$ cat src/rtl/data_arb_pkg.sv
// Shared definitions for the DataMemory arbiter: FSM state encoding, port ids, default widths.
// Latency: n/a (types and constants only).
// Backpressure: n/a.
package data_arb_pkg;

    // Default requester/memory widths
    localparam int DEF_ADDR_W = 32;
    localparam int DEF_DATA_W = 32;

    // Access sequencer states
    typedef enum logic [1:0] {
        IDLE   = 2'd0,
        ACCESS = 2'd1,
        RESP   = 2'd2
    } arb_state_t;

    // Requester port ids
    localparam logic PORT0 = 1'b0;
    localparam logic PORT1 = 1'b1;

endpackage

$ cat src/rtl/data_mem_arbiter_if.sv
// Bundle of the two requester req/ack ports, the DataMemory port and the busy flag.
// Latency: n/a (wiring only).
// Backpressure: requesters hold req until their one-cycle ack pulse.
interface data_mem_arbiter_if import data_arb_pkg::*; #(
    parameter int ADDR_W = DEF_ADDR_W,
    parameter int DATA_W = DEF_DATA_W
) ();

    // Requester port 0 (CPU data path)
    logic              m0_req;
    logic              m0_we;
    logic [ADDR_W-1:0] m0_addr;
    logic [DATA_W-1:0] m0_wdata;
    logic              m0_ack;
    logic [DATA_W-1:0] m0_rdata;

    // Requester port 1 (program/data loader)
    logic              m1_req;
    logic              m1_we;
    logic [ADDR_W-1:0] m1_addr;
    logic [DATA_W-1:0] m1_wdata;
    logic              m1_ack;
    logic [DATA_W-1:0] m1_rdata;

    // DataMemory side
    logic [ADDR_W-1:0] mem_address;
    logic [DATA_W-1:0] mem_write_data;
    logic              mem_write;
    logic              mem_read;
    logic [DATA_W-1:0] mem_read_data;

    logic              busy;

    // Arbiter view
    modport slave (
        input  m0_req, m0_we, m0_addr, m0_wdata,
        input  m1_req, m1_we, m1_addr, m1_wdata,
        input  mem_read_data,
        output m0_ack, m0_rdata, m1_ack, m1_rdata,
        output mem_address, mem_write_data, mem_write, mem_read,
        output busy
    );

    // Requesters plus memory view
    modport master (
        output m0_req, m0_we, m0_addr, m0_wdata,
        output m1_req, m1_we, m1_addr, m1_wdata,
        output mem_read_data,
        input  m0_ack, m0_rdata, m1_ack, m1_rdata,
        input  mem_address, mem_write_data, mem_write, mem_read,
        input  busy
    );

endinterface

$ cat src/rtl/rr_arbiter_2.sv
// Two-way request picker; round-robin on ties, or fixed port-0 priority with DATA_ARB_FIXED_PRIO_EN.
// Latency: combinational.
// Backpressure: none; the loser simply stays pending and is reconsidered next time.
module rr_arbiter_2 import data_arb_pkg::*; (
    input  logic req0,
    input  logic req1,
`ifndef DATA_ARB_FIXED_PRIO_EN
    input  logic last_grant,
`endif
    output logic grant
);

`ifdef DATA_ARB_FIXED_PRIO_EN
    // Port 0 wins whenever it asks; port 1 only when port 0 is quiet
    always_comb begin
        grant = (req0 || !req1) ? PORT0 : PORT1;
    end
`else
    // On a tie, hand the grant to whichever port did not win last time
    always_comb begin
        grant = PORT0;
        if (req0 && req1) begin
            grant = (last_grant == PORT0) ? PORT1 : PORT0;
        end else if (req1) begin
            grant = PORT1;
        end
    end
`endif

endmodule

$ cat src/rtl/data_mem_arbiter.sv
// Shares the single DataMemory port between two req/ack requesters, one access in flight (DATA_ARB_FIXED_PRIO_EN selects fixed priority).
// Latency: req sampled in IDLE -> memory access next cycle -> ack (and read data) the cycle after; 3 cycles per access.
// Backpressure: a losing or later request waits with req held high; requests are only sampled in IDLE.
module data_mem_arbiter import data_arb_pkg::*; #(
    parameter int ADDR_W = DEF_ADDR_W,
    parameter int DATA_W = DEF_DATA_W
) (
    input  logic              clk,
    input  logic              reset,
    data_mem_arbiter_if.slave bus
);

    arb_state_t        state;

    // Command registers for the access in flight
    logic              cmd_port;
    logic              cmd_we;
    logic [ADDR_W-1:0] cmd_addr;
    logic [DATA_W-1:0] cmd_wdata;

    // Per-port read result, held until that port's next read
    logic [DATA_W-1:0] rdata0;
    logic [DATA_W-1:0] rdata1;

    logic              ack0;
    logic              ack1;
    logic              mem_we_q;
    logic              mem_re_q;

    logic              any_req;
    logic              grant;
    logic              sel_we;
    logic [ADDR_W-1:0] sel_addr;
    logic [DATA_W-1:0] sel_wdata;

`ifndef DATA_ARB_FIXED_PRIO_EN
    logic              last_grant;
`endif

    rr_arbiter_2 u_rr_arbiter_2 (
        .req0       (bus.m0_req),
        .req1       (bus.m1_req),
`ifndef DATA_ARB_FIXED_PRIO_EN
        .last_grant (last_grant),
`endif
        .grant      (grant)
    );

    assign any_req   = bus.m0_req || bus.m1_req;
    assign sel_we    = (grant == PORT1) ? bus.m1_we    : bus.m0_we;
    assign sel_addr  = (grant == PORT1) ? bus.m1_addr  : bus.m0_addr;
    assign sel_wdata = (grant == PORT1) ? bus.m1_wdata : bus.m0_wdata;

    // Sequencer FSM: latch a winner in IDLE, drive the memory in ACCESS, pulse ack in RESP.
    // Memory enables are registered and set only for the ACCESS cycle, so an async reset
    // clears them at once and no write can commit on the following edge.
    always_ff @(posedge clk or posedge reset) begin
        if (reset) begin
            state      <= IDLE;
            cmd_port   <= PORT0;
            cmd_we     <= 1'b0;
            cmd_addr   <= '0;
            cmd_wdata  <= '0;
            rdata0     <= '0;
            rdata1     <= '0;
            ack0       <= 1'b0;
            ack1       <= 1'b0;
            mem_we_q   <= 1'b0;
            mem_re_q   <= 1'b0;
`ifndef DATA_ARB_FIXED_PRIO_EN
            last_grant <= PORT1;
`endif
        end else begin
            case (state)
                IDLE: begin
                    ack0 <= 1'b0;
                    ack1 <= 1'b0;
                    if (any_req) begin
                        cmd_port   <= grant;
                        cmd_we     <= sel_we;
                        cmd_addr   <= sel_addr;
                        cmd_wdata  <= sel_wdata;
                        mem_we_q   <= sel_we;
                        mem_re_q   <= !sel_we;
`ifndef DATA_ARB_FIXED_PRIO_EN
                        last_grant <= grant;
`endif
                        state      <= ACCESS;
                    end
                end
                ACCESS: begin
                    mem_we_q <= 1'b0;
                    mem_re_q <= 1'b0;
                    if (!cmd_we) begin
                        if (cmd_port == PORT1) begin
                            rdata1 <= bus.mem_read_data;
                        end else begin
                            rdata0 <= bus.mem_read_data;
                        end
                    end
                    ack0  <= (cmd_port == PORT0);
                    ack1  <= (cmd_port == PORT1);
                    state <= RESP;
                end
                RESP: begin
                    ack0  <= 1'b0;
                    ack1  <= 1'b0;
                    state <= IDLE;
                end
                default: begin
                    ack0     <= 1'b0;
                    ack1     <= 1'b0;
                    mem_we_q <= 1'b0;
                    mem_re_q <= 1'b0;
                    state    <= IDLE;
                end
            endcase
        end
    end

    assign bus.mem_address    = cmd_addr;
    assign bus.mem_write_data = cmd_wdata;
    assign bus.mem_write      = mem_we_q;
    assign bus.mem_read       = mem_re_q;
    assign bus.m0_ack         = ack0;
    assign bus.m1_ack         = ack1;
    assign bus.m0_rdata       = rdata0;
    assign bus.m1_rdata       = rdata1;
    assign bus.busy           = (state != IDLE);

endmodule

$ cat src/flat_wrapper.sv
// flat-port wrapper written by rule: the top's interface ports become plain ports
module data_mem_arbiter_flat import data_arb_pkg::*;
#(
    parameter int ADDR_W = DEF_ADDR_W,
    parameter int DATA_W = DEF_DATA_W
)
  (clk, reset, bus_m0_req, bus_m0_we, bus_m0_addr, bus_m0_wdata, bus_m1_req, bus_m1_we, bus_m1_addr, bus_m1_wdata, bus_mem_read_data, bus_m0_ack, bus_m0_rdata, bus_m1_ack, bus_m1_rdata, bus_mem_address, bus_mem_write_data, bus_mem_write, bus_mem_read, bus_busy);
  data_mem_arbiter_if #(.ADDR_W(ADDR_W), .DATA_W(DATA_W)) bus_i ();
  input  logic clk;
  input  logic reset;
  input wire logic [$bits(bus_i.m0_req)-1:0] bus_m0_req;
  input wire logic [$bits(bus_i.m0_we)-1:0] bus_m0_we;
  input wire logic [$bits(bus_i.m0_addr)-1:0] bus_m0_addr;
  input wire logic [$bits(bus_i.m0_wdata)-1:0] bus_m0_wdata;
  input wire logic [$bits(bus_i.m1_req)-1:0] bus_m1_req;
  input wire logic [$bits(bus_i.m1_we)-1:0] bus_m1_we;
  input wire logic [$bits(bus_i.m1_addr)-1:0] bus_m1_addr;
  input wire logic [$bits(bus_i.m1_wdata)-1:0] bus_m1_wdata;
  input wire logic [$bits(bus_i.mem_read_data)-1:0] bus_mem_read_data;
  output wire logic [$bits(bus_i.m0_ack)-1:0] bus_m0_ack;
  output wire logic [$bits(bus_i.m0_rdata)-1:0] bus_m0_rdata;
  output wire logic [$bits(bus_i.m1_ack)-1:0] bus_m1_ack;
  output wire logic [$bits(bus_i.m1_rdata)-1:0] bus_m1_rdata;
  output wire logic [$bits(bus_i.mem_address)-1:0] bus_mem_address;
  output wire logic [$bits(bus_i.mem_write_data)-1:0] bus_mem_write_data;
  output wire logic [$bits(bus_i.mem_write)-1:0] bus_mem_write;
  output wire logic [$bits(bus_i.mem_read)-1:0] bus_mem_read;
  output wire logic [$bits(bus_i.busy)-1:0] bus_busy;
  assign bus_i.m0_req = bus_m0_req;
  assign bus_i.m0_we = bus_m0_we;
  assign bus_i.m0_addr = bus_m0_addr;
  assign bus_i.m0_wdata = bus_m0_wdata;
  assign bus_i.m1_req = bus_m1_req;
  assign bus_i.m1_we = bus_m1_we;
  assign bus_i.m1_addr = bus_m1_addr;
  assign bus_i.m1_wdata = bus_m1_wdata;
  assign bus_i.mem_read_data = bus_mem_read_data;
  assign bus_m0_ack = bus_i.m0_ack;
  assign bus_m0_rdata = bus_i.m0_rdata;
  assign bus_m1_ack = bus_i.m1_ack;
  assign bus_m1_rdata = bus_i.m1_rdata;
  assign bus_mem_address = bus_i.mem_address;
  assign bus_mem_write_data = bus_i.mem_write_data;
  assign bus_mem_write = bus_i.mem_write;
  assign bus_mem_read = bus_i.mem_read;
  assign bus_busy = bus_i.busy;
  data_mem_arbiter #(.ADDR_W(ADDR_W), .DATA_W(DATA_W)) u_core (.clk(clk), .reset(reset), .bus(bus_i));
endmodule
$ cat config.mk
export PLATFORM = ihp-sg13g2
export DESIGN_NAME = data_mem_arbiter_flat
export DESIGN_NICKNAME = d
export VERILOG_FILES = /design/src/rtl/data_arb_pkg.sv /design/src/rtl/data_mem_arbiter_if.sv /design/src/rtl/rr_arbiter_2.sv /design/src/rtl/data_mem_arbiter.sv /design/src/flat_wrapper.sv
export SDC_FILE = /design/constraint.sdc
export NUM_CORES = 1
export LEC_CHECK = 0
export ABC_AREA = 1
export BUFFER_PORTS_ARGS = -buffer_cell sg13g2_buf_2
export CAP_MARGIN = 20
export CORE_ASPECT_RATIO = 1.4
export CORE_MARGIN = 17
export CORE_UTILIZATION = 36
export DETAILED_ROUTE_END_ITERATION = 16
export GPL_TIMING_DRIVEN = 1
export PLACE_DENSITY = 0.71
export SLEW_MARGIN = 20
export SYNTH_ARGS = -nofsm -noshare
export SYNTH_HDL_FRONTEND = slang
export SYNTH_HIERARCHICAL = 1
export SYNTH_SLANG_ARGS = --single-unit
$ cat constraint.sdc
create_clock -name clk -period 2.9 [get_ports clk]
set_input_delay 0.29 -clock clk [delete_from_list [all_inputs] [get_ports clk]]
set_output_delay 0.29 -clock clk [all_outputs]
set_load 0.05 [all_outputs]
==> summary.md, run 1 <==
| Metric | Value |
|---|---|
| Status | `complete, but fails checks` |
| Failing checks | `max-fanout violations` |
| Hold Crit Depth | `3` |
| Min cycle time layout | `1.61 ns` |
| Cell Area, Synth | `0.0121 mm2` |
| DRC violations left | `0` |
| Routed length on Metal2 | `15.1 mm` |
| Ant. Diodes | `0` |
| CP max FO | `8` |
| Synthesized-area fraction occupied by and/or/nand/nor cells | `30.0%` |
| Initial antenna violation count | `0` |
| Worst endpoint required time | `3.14 ns` |
| Core ar. | `0.0326 mm2` |
| Fin. max-slew vios | `0` |
| Final period utilization | `55.6%` |
| Io pins | `299` |
| FF-to-FF Start | `u_core/cmd_we` |
| Post-CTS Setup Inserts | `0` |
| Finish-stage setup viols | `0` |
| Post-synth top cells | `nand2_1 (394), dfrbpq_1 (137), inv_1 (72)` |
| Post-synthesis compound-gate area fraction | `5.16%` |
| Worst Hold Class | `input port to flop` |
| PortBufs | `298` |
| Startpoint Class | `flop` |
| P per Cell Area | `612 mW/mm2` |
| Design Power | `10,000 uW` |
| Die width | `189 um` |
| Main synth FF type | `dfrbpq_1` |
| Vias per Instance | `5.30` |
| Layout Skew | `0.00564 ns` |
| CTS Buffer Depth | `3` |
| Flops & latches, synth | `137` |
| Share of cells above drive strength 1 | `29.5%` |
| Crit path DAT | `1.85 ns` |
| Worst-margin pin slew | `0.450 ns` |
| Root buf cell | `buf_8` |
| Worst skew pair latency | `0.36 ns` |
| Antenna-violating nets left | `0` |
| Largest net degree at the start of global routing | `17` |
| TritonCTS Buffers | `49` |
| CTS Sinks | `137` |
| DR WL Metal4 | `245 um` |
| Top cells by area, synth | `dfrbpq_1 (56%), nand2_1 (24%), o21ai_1 (5.0%)` |
| # resized after CTS | `0` |
| Wire length on Metal3 | `15.7 mm` |
| Seq/Total Area, Yosys | `55.6%` |
| DIE HEIGHT | `251 um` |
| First-pass GRT wire length | `46.3 mm` |
| Largest family of logic cells by synthesized area | `simple AND/OR/NAND/NOR gates` |
| Yosys top cell by area | `dfrbpq_1` |
| GR Util All Layers | `8.70%` |
| Synth unique cells | `20` |
| Reg2Reg Depth | `9` |
| Peak supply drop | `7.71 mV` |
| Cts hold-fix bufs | `0` |
| Vias in the first global route | `6,807` |
| Flop2flop setup slack | `1.29 ns` |
| Max H-tree Level | `5` |
| Final hold vios | `0` |
| Net Count, Synth | `973` |
| Endpoint class of the critical path | `flop` |
| Max-fanout violation count | `1` |
| Post-Route WL | `31.0 mm` |
| Area delta synth->final | `35.5%` |
| Maximum clock frequency | `620 MHz` |
| WL per Instance | `25.7 um` |
| Hold worst-path end | `u_core/bus.m1_rdata[18]` |
| CTS tree | `done` |
| Fillers | `1,940` |
| Grt total ovfl | `0` |
| XOR/XNOR Fraction of Synth Area | `0%` |
| Setup tns final | `0 ns` |
| Reg2reg end | `u_core/bus.m1_rdata[8]` |
| Share of the synthesized area in the top cell type | `55.6%` |
| Max transition margin | `82.0%` |
| Max-Cap Viols | `0` |
| Clk slew on worst S/H paths | `0.03 ns` |
| Synth warn | `5` |
| DP Wirelength | `25.4 mm` |
| Hold path start | `bus_mem_read_data[18]` |
| Syn_area_per_cell | `15.0 um2` |
| DRT iter0 DRCs | `306` |
| Via count | `6,393` |
| CP Class | `flop to flop` |
| Mux cell area share after synthesis | `0%` |
| Die area | `0.0473 mm2` |
| Top-count cell post-synth | `nand2_1` |
| Gpl congestion | `0.632` |
| Rows | `56` |
| Starting density of the core | `37.0%` |
| First-pass iteration count of the detailed router | `4` |
| Final #Nets | `1,365` |
| Tap Cells | `0` |
| LEAKAGE | `1.12 uW` |
| RSZ-0062 raised after global routing | `false` |
| Gate count after technology mapping | `807` |
[logic make-up after synthesis]
kind of cell | after synthesis
AOI/OAI and AO/OA | 68
and+or+nand+nor | 471
buffers and inverters | 131
DFF | 137
[state kept, by name, indices dropped and copies added, names as in the netlist]
| signal | flops |
|---|---|
| u_core/cmd_port | 1 |
| u_core/cmd_we | 1 |
| u_core/state | 2 |
| u_core/bus.m1_ack | 1 |
| u_core/bus.mem_address | 32 |
| u_core/bus.m0_ack | 1 |
| u_core/bus.m1_rdata | 32 |
| u_core/bus.mem_write_data | 32 |
| u_core/bus.mem_write | 1 |
| u_core/last_grant | 1 |
| u_core/bus.m0_rdata | 32 |
| u_core/bus.mem_read | 1 |
[per-layer routing]
layer / part of all wire (%) / track usage, % / up-vias
Metal1: - / - / 3414
Metal2: 49 / 19.6 / 2914
Metal3: 51 / 15.6 / 65
Metal4: 0.79 / 0 / 0
Metal5: 0 / 0 / -
[cell type report]
cell class                      count  area (um2)  area share [%]
Sequential cell                   137        6710            41.0
Multi-Input combinational cell    539        4250            26.0
Timing Repair Buffer              397        3420            20.9
Clock buffer                       49        1500            9.20
Inverter                           75         417            2.55
Clock inverter                      9        49.0           0.300
[metrics by stage]
stage	std cells	util, %	hold slack (ns)	area (um2)	worst slack (ns)
global placement	1148	45.4	0.275	14800	1.36
detailed placement	1148	45.4	0.278	14800	1.32
CTS	1206	50.1	0.0850	16400	1.30
finish	1206	50.1	0.112	16400	1.29
floorplan	807	-	0.266	12100	0.0630
global route	1206	50.1	0.0914	16400	1.15
[cells in the final DEF, fill, tap and decap left out, types with 2 or more instances in the layout]
cell      Yosys  routed
buf_16        0      16
inv_1        72      81
o21ai_1      66      66
nand4_1      32      32
nor2_2        2       2
nand3_1      36      36
nor2_1        2       2
nand2_1     394     394
dfrbpq_1    137     137
buf_2        29     299
buf_8        11      33
buf_1         9      98
nand2b_1      2       2
inv_2         2       2
[power by group]
group          total (uW)  switching, uW  internal (uW)
sequential           4120            300           3820
combinational        3560           2590            963
clock                2340            697           1640
total               10000           3590           6420
[worst max-delay path, cell delays in order (launching register included)]
cell and delay (ns):
dfrbpq_1 0.17, inv_1 0.12, buf_1 0.19, buf_1 0.18
buf_1 0.15, buf_1 0.15, buf_1 0.15, buf_1 0.18
nand4_1 0.14, nand2_1 0.06
[worst max-delay path by stage]
stage / from / end / slack (ns) / cells past startpoint
2_1_floorplan: reset / u_core/bus.m0_ack / 0.06 / 1
3_3_place_gp: u_core/cmd_we / u_core/bus.m1_rdata[7] / 1.36 / 9
3_5_place_dp: u_core/cmd_we / u_core/bus.m1_rdata[7] / 1.32 / 9
4_1_cts: u_core/cmd_we / u_core/bus.m1_rdata[8] / 1.30 / 9
5_1_grt: u_core/cmd_we / u_core/bus.m1_rdata[4] / 1.15 / 9
6_report: u_core/cmd_we / u_core/bus.m1_rdata[8] / 1.29 / 9
Power figures use the tool's default switching activity.
==> inputs of run 2 (changes only) <==
--- a/config.mk
+++ b/config.mk
@@ -13,7 +13,7 @@
 export CORE_UTILIZATION = 36
 export DETAILED_ROUTE_END_ITERATION = 16
 export GPL_TIMING_DRIVEN = 1
-export PLACE_DENSITY = 0.71
+export PLACE_DENSITY = 0.68
 export SLEW_MARGIN = 20
 export SYNTH_ARGS = -nofsm -noshare
 export SYNTH_HDL_FRONTEND = slang
==> constraint.sdc (replaced) <==
create_clock -name clk -period 1.6 [get_ports clk]
set_input_delay 0.16 -clock clk [delete_from_list [all_inputs] [get_ports clk]]
set_output_delay 0.16 -clock clk [all_outputs]
set_load 0.05 [all_outputs]
==> run 2 against run 1 <==
The flow still finishes with violations (max-fanout violations). Power increased by 82%. Critical path depth is 1 lower. Hold slack got worse by 0.067 ns. Highest routed layer unchanged. Non-clock buffer count is 36 higher.
==> summary.md, run 2 (synthesis results as in run 1) <==
| Metric | Value |
|---|---|
| DRC violations left | `0 (unchanged)` |
| Worst endpoint required time | `1.84 ns (was 3.14 ns)` |
| Antenna-violating nets left | `0 (unchanged)` |
| P per Cell Area | `1080 mW/mm2 (was 612 mW/mm2)` |
| Final hold vios | `0 (unchanged)` |
| CP max FO | `8 (unchanged)` |
| Max transition margin | `86.3% (was 82.0%)` |
| Crit path DAT | `1.51 ns (was 1.85 ns)` |
| DIE HEIGHT | `251 um (unchanged)` |
| Tap Cells | `0 (unchanged)` |
| CTS Sinks | `137 (unchanged)` |
| Layout Skew | `0.00604 ns (was 0.00564 ns)` |
| Wire length on Metal3 | `15.7 mm (about the same)` |
| Max-Cap Viols | `0 (unchanged)` |
| Final #Nets | `1,401 (was 1,365)` |
| # resized after CTS | `0 (unchanged)` |
| Initial antenna violation count | `0 (unchanged)` |
| First-pass iteration count of the detailed router | `5 (was 4)` |
| Share of cells above drive strength 1 | `29.8% (was 29.5%)` |
| GR Util All Layers | `8.99% (was 8.70%)` |
| Startpoint Class | `flop (unchanged)` |
| CTS Buffer Depth | `3 (unchanged)` |
| Final Instance Area | `0.0170 mm2 (was 0.0164 mm2)` |
| Starting density of the core | `37.0% (unchanged)` |
| Post-Route WL | `32.1 mm (was 31.0 mm)` |
| Worst skew pair latency | `0.36 ns (about the same)` |
| Setup tns final | `0 ns (unchanged)` |
| Final period utilization | `79.5% (was 55.6%)` |
| Vias in the first global route | `6,928 (was 6,807)` |
| Root buf cell | `buf_8 (unchanged)` |
| Failing checks | `max-fanout violations (unchanged)` |
| RSZ-0062 raised after global routing | `false (unchanged)` |
| Status | `complete, but fails checks (unchanged)` |
| Largest net degree at the start of global routing | `17 (unchanged)` |
| Final cell count without fillers | `1,242 (was 1,206)` |
| Grt total ovfl | `0 (unchanged)` |
| Die area | `0.0473 mm2 (unchanged)` |
| PortBufs | `298 (unchanged)` |
| Pre-CTS WS | `0.279 ns (was 1.32 ns)` |
| Via count | `6,666 (was 6,393)` |
| Core ar. | `0.0326 mm2 (unchanged)` |
| Io pins | `299 (unchanged)` |
| Maximum clock frequency | `786 MHz (was 620 MHz)` |
| Gpl congestion | `0.632 (about the same)` |
| CTS tree | `done (unchanged)` |
| Finish-stage setup viols | `0 (unchanged)` |
| Most frequent cells in the layout | `nand2_1 (394), buf_2 (309), dfrbpq_1 (137) (was nand2_1 (394), buf_2 (299), dfrbpq_1 (137))` |
| Placed instance count | `1,152 (was 1,148)` |
| Min cycle time layout | `1.27 ns (was 1.61 ns)` |
| Die width | `189 um (unchanged)` |
| Max H-tree Level | `5 (unchanged)` |
| DRT iter0 DRCs | `318 (was 306)` |
| Worst Hold Class | `input port to flop (unchanged)` |
| Peak supply drop | `21.1 mV (was 7.71 mV)` |
| First-pass GRT wire length | `48.0 mm (was 46.3 mm)` |
| Endpoint class of the critical path | `flop (unchanged)` |
| Final core occ | `52.0% (was 50.1%)` |
| Most common cell after layout, fill and taps aside | `nand2_1 (unchanged)` |
| DP Wirelength | `25.8 mm (was 25.4 mm)` |
| LEAKAGE | `1.09 uW (was 1.12 uW)` |
| Rows | `56 (unchanged)` |
| Clk slew on worst S/H paths | `0.03 ns (about the same)` |
| Vias per Instance | `5.37 (was 5.30)` |
| Routed length on Metal2 | `15.7 mm (was 15.1 mm)` |
| Post-DP Area | `0.0149 mm2 (was 0.0148 mm2)` |
| Area delta synth->final | `40.5% (was 35.5%)` |
| CP Class | `flop to flop (unchanged)` |
| Max-fanout violation count | `1 (unchanged)` |
| Fin. max-slew vios | `0 (unchanged)` |
| WL per Instance | `25.8 um (was 25.7 um)` |
| DR WL Metal4 | `643 um (was 245 um)` |
| Worst-margin pin slew | `0.343 ns (was 0.450 ns)` |
| Min setup slack post-route | `0.328 ns (was 1.29 ns)` |
| Ant. Diodes | `0 (unchanged)` |
| TritonCTS Buffers | `49 (unchanged)` |
-- run 2: final cells by class --
type / count / area (um2)
Fill cell: 1895 / 15700
Timing Repair Buffer: 433 / 4020
Clock buffer: 49 / 1500
Clock inverter: 9 / 49.0
Sequential cell: 137 / 6710
Inverter: 75 / 419
Multi-Input combinational cell: 539 / 4250
-- run 2: metrics by stage --
step           total power (uW)  hold slack [ns]
3_5_place_dp              14000            0.279
4_1_cts                   18400           0.0217
6_report                  18200           0.0460
5_1_grt                   19100           0.0329
3_3_place_gp              14000            0.275
2_1_floorplan             12000            0.266
-- run 2: what timing repair did --
action | 4_1_cts | 5_1_grt
hold endpoints to repair | 61 | 0
hold buffers | 32 | 0
setup buffers | 0 | 0
-- run 2: worst max-delay path: stages (launching register included) --
cell	delay (ns)
dfrbpq_1	0.21
inv_1	0.07
nand2_2	0.07
nor2_2	0.21
inv_2	0.14
buf_1	0.17
buf_1	0.17
nand2_1	0.06
nand2_1	0.05
-- run 2: layer usage --
metal / share of wire [%] / GRT usage, %
Metal4: 2.0 / 0.182
Metal3: 49 / 15.5
Metal5: 0 / 0
Metal2: 49 / 21.0
-- run 2: path summary, 6_finish.rpt --
check | start | to | slack [ns] | cells after the start
max in group asynchronous | reset | u_core/cmd_port | 0.96 | 4
min reg2reg | u_core/bus.m0_rdata[2] | u_core/bus.m0_rdata[2] | 0.28 | 2
min in group asynchronous | reset | u_core/bus.m0_rdata[18] | 0.24 | 3
max | u_core/state[1] | u_core/bus.mem_write_data[11] | 0.33 | 8
min | bus_m1_wdata[22] | u_core/bus.mem_write_data[22] | 0.05 | 5
max reg2reg | u_core/state[1] | u_core/bus.mem_write_data[11] | 0.33 | 8
-- run 2: power breakdown --
part | internal [uW] | switching, uW | total (uW)
registers | 6920 | 588 | 7510
clock network | 2980 | 1250 | 4230
logic | 1820 | 4680 | 6500
total | 11700 | 6520 | 18200
==> inputs of run 3 (changes only) <==
==> constraint.sdc (replaced) <==
create_clock -name clk -period 1.3 [get_ports clk]
set_input_delay 0.13 -clock clk [delete_from_list [all_inputs] [get_ports clk]]
set_output_delay 0.13 -clock clk [all_outputs]
set_load 0.05 [all_outputs]
==> run 3 against run 2 <==
The flow still finishes with violations (max-fanout violations). Utilization up 1.2 points. Clock-buffer cell count unchanged. Largest cell class unchanged. Sequential power up 23%. Worst setup slack worse by 0.17 ns. Critical path depth down 3. Die area unchanged. Maximum frequency up 12%. Wire length up 1.6%. Hold slack worse by 0.030 ns. Via count down 1.3%. Non-clock buffer count up 26.
==> summary.md, run 3 (synthesis results as in run 1) <==
| Metric | Value |
|---|---|
| WL per Instance | `25.7 um (was 25.8 um)` |
| Worst-margin pin slew | `0.293 ns (was 0.343 ns)` |
| Most common cell after layout, fill and taps aside | `nand2_1 (unchanged)` |
| Post-DP Area | `0.0151 mm2 (was 0.0149 mm2)` |
| Root buf cell | `buf_8 (unchanged)` |
| Most frequent cells in the layout | `nand2_1 (394), buf_2 (323), dfrbpq_1 (137) (was nand2_1 (394), buf_2 (309), dfrbpq_1 (137))` |
| Initial antenna violation count | `0 (unchanged)` |
| GR Util All Layers | `9.11% (was 8.99%)` |
| Final #Nets | `1,427 (was 1,401)` |
| Tap Cells | `0 (unchanged)` |
| Worst endpoint required time | `1.53 ns (was 1.84 ns)` |
| Final period utilization | `87.6% (was 79.5%)` |
| Peak supply drop | `23.8 mV (was 21.1 mV)` |
| Setup tns final | `0 ns (unchanged)` |
| Max-fanout violation count | `1 (unchanged)` |
| PortBufs | `298 (unchanged)` |
| Max transition margin | `88.3% (was 86.3%)` |
| CTS Sinks | `137 (unchanged)` |
| Antenna-violating nets left | `0 (unchanged)` |
| Post-Route WL | `32.6 mm (was 32.1 mm)` |
| TritonCTS Buffers | `49 (unchanged)` |
| Vias per Instance | `5.19 (was 5.37)` |
| First-pass GRT wire length | `48.7 mm (was 48.0 mm)` |
| Ant. Diodes | `0 (unchanged)` |
| # resized after CTS | `0 (unchanged)` |
| Starting density of the core | `37.0% (unchanged)` |
| Metal3 usage | `15.3% (was 15.5%)` |
| Final Instance Area | `0.0173 mm2 (was 0.0170 mm2)` |
| Io pins | `299 (unchanged)` |
| CTS tree | `done (unchanged)` |
| Die area | `0.0473 mm2 (unchanged)` |
| CTS Buffer Depth | `3 (unchanged)` |
| Via count | `6,579 (was 6,666)` |
| Design Power | `22,600 uW (was 18,200 uW)` |
| DRC violations left | `0 (unchanged)` |
| DIE HEIGHT | `251 um (unchanged)` |
| Endpoint class of the critical path | `flop (unchanged)` |
| FF/Latch Area | `0.00671 mm2 (unchanged)` |
| Startpoint Class | `flop (unchanged)` |
| Crit path DAT | `1.37 ns (was 1.51 ns)` |
| LEAKAGE | `1.09 uW (about the same)` |
| Metal4 Track Usage GR | `0% (was 0.182%)` |
| Worst skew pair latency | `0.36 ns (about the same)` |
| CP Class | `flop to flop (unchanged)` |
| Grt total ovfl | `0 (unchanged)` |
| Largest net degree at the start of global routing | `17 (unchanged)` |
| Finish-stage setup viols | `0 (unchanged)` |
| Min cycle time layout | `1.14 ns (was 1.27 ns)` |
| Fillers | `1,848 (was 1,895)` |
| Fin. max-slew vios | `0 (unchanged)` |
| Maximum clock frequency | `878 MHz (was 786 MHz)` |
| Max H-tree Level | `5 (unchanged)` |
| P per Cell Area | `1310 mW/mm2 (was 1080 mW/mm2)` |
| Metal2 Use GR | `21.9% (was 21.0%)` |
| Core ar. | `0.0326 mm2 (unchanged)` |
| DRT iter0 DRCs | `336 (was 318)` |
| Rows | `56 (unchanged)` |
| First-pass iteration count of the detailed router | `4 (was 5)` |
| DP Wirelength | `26.0 mm (was 25.8 mm)` |
| Share of cells above drive strength 1 | `30.4% (was 29.8%)` |
| Status | `complete, but fails checks (unchanged)` |
| Failing checks | `max-fanout violations (unchanged)` |
| Final hold vios | `0 (unchanged)` |
| Area of the multi-input gates | `0.00425 mm2 (unchanged)` |
| Gpl congestion | `0.623 (was 0.632)` |
| Area delta synth->final | `43.7% (was 40.5%)` |
| Layout Skew | `0.00610 ns (was 0.00604 ns)` |
| Hold WS | `0.0159 ns (was 0.0460 ns)` |
| Die width | `189 um (unchanged)` |
| Clk slew on worst S/H paths | `0.03 ns (about the same)` |
| Grt peak-use layer | `Metal2 (unchanged)` |
| Max-Cap Viols | `0 (unchanged)` |
| Vias in the first global route | `6,844 (was 6,928)` |
| CP max FO | `8 (unchanged)` |
| RSZ-0062 raised after global routing | `false (unchanged)` |
| Worst Hold Class | `input port to flop (unchanged)` |
==> run 3: worst max-delay path, cell delays in order, from the launching register on <==
cell	delay, ns
dfrbpq_1	0.18
inv_1	0.12
buf_1	0.17
buf_1	0.21
nand4_1	0.25
nand2_1	0.08
==> run 3: final timing paths <==
path	to	depth (start not counted)	startpoint	slack [ns]
max	u_core/bus.m1_rdata[10]	5	u_core/cmd_we	0.16
min	u_core/bus.mem_address[16]	5	bus_m1_addr[16]	0.02
max reg2reg	u_core/bus.m1_rdata[10]	5	u_core/cmd_we	0.16
min reg2reg	u_core/bus.m0_rdata[16]	2	u_core/bus.m0_rdata[16]	0.28
max in group asynchronous	u_core/bus.mem_write_data[23]	4	reset	0.83
min in group asynchronous	u_core/bus.mem_write_data[26]	3	reset	0.12
==> run 3: metrics by stage <==
stage	util, %	std cells	setup slack, ns
after floorplan	-	807	0.307
after CTS	53.2	1268	0.141
after global placement	46.2	1165	0.162
after global routing	53.2	1268	0.0281
final	53.2	1268	0.161
after detailed placement	46.2	1165	0.166
==> run 3: area by class of cell <==
class                      count  share of cell area, %
inverter                      75                   2.44
sequential                   137                   38.7
clock buffer                  49                   8.67
timing repair buffer         459                   25.4
clock inverter                 9                  0.282
multi-input combinational    539                   24.5
==> run 3: routing by layer <==
| layer | routed length [um] | up-vias |
|---|---|---|
| Metal3 | 15700 | 108 |
| Metal5 | 0 | - |
| Metal2 | 16100 | 2935 |
| Metal4 | 735 | 0 |
| Metal1 | - | 3536 |
==> run 3: repair_timing <==
| item | CTS | global route |
|---|---|---|
| hold buffers | 45 | 0 |
| setup buffers | 0 | 0 |
| hold endpoints to repair | 73 | 0 |
==> run 3: report_power, final <==
part           switching, uW  total [uW]  internal (uW)
registers                710        9230           8520
logic                   5830        8200           2370
clock network           1540        5200           3660
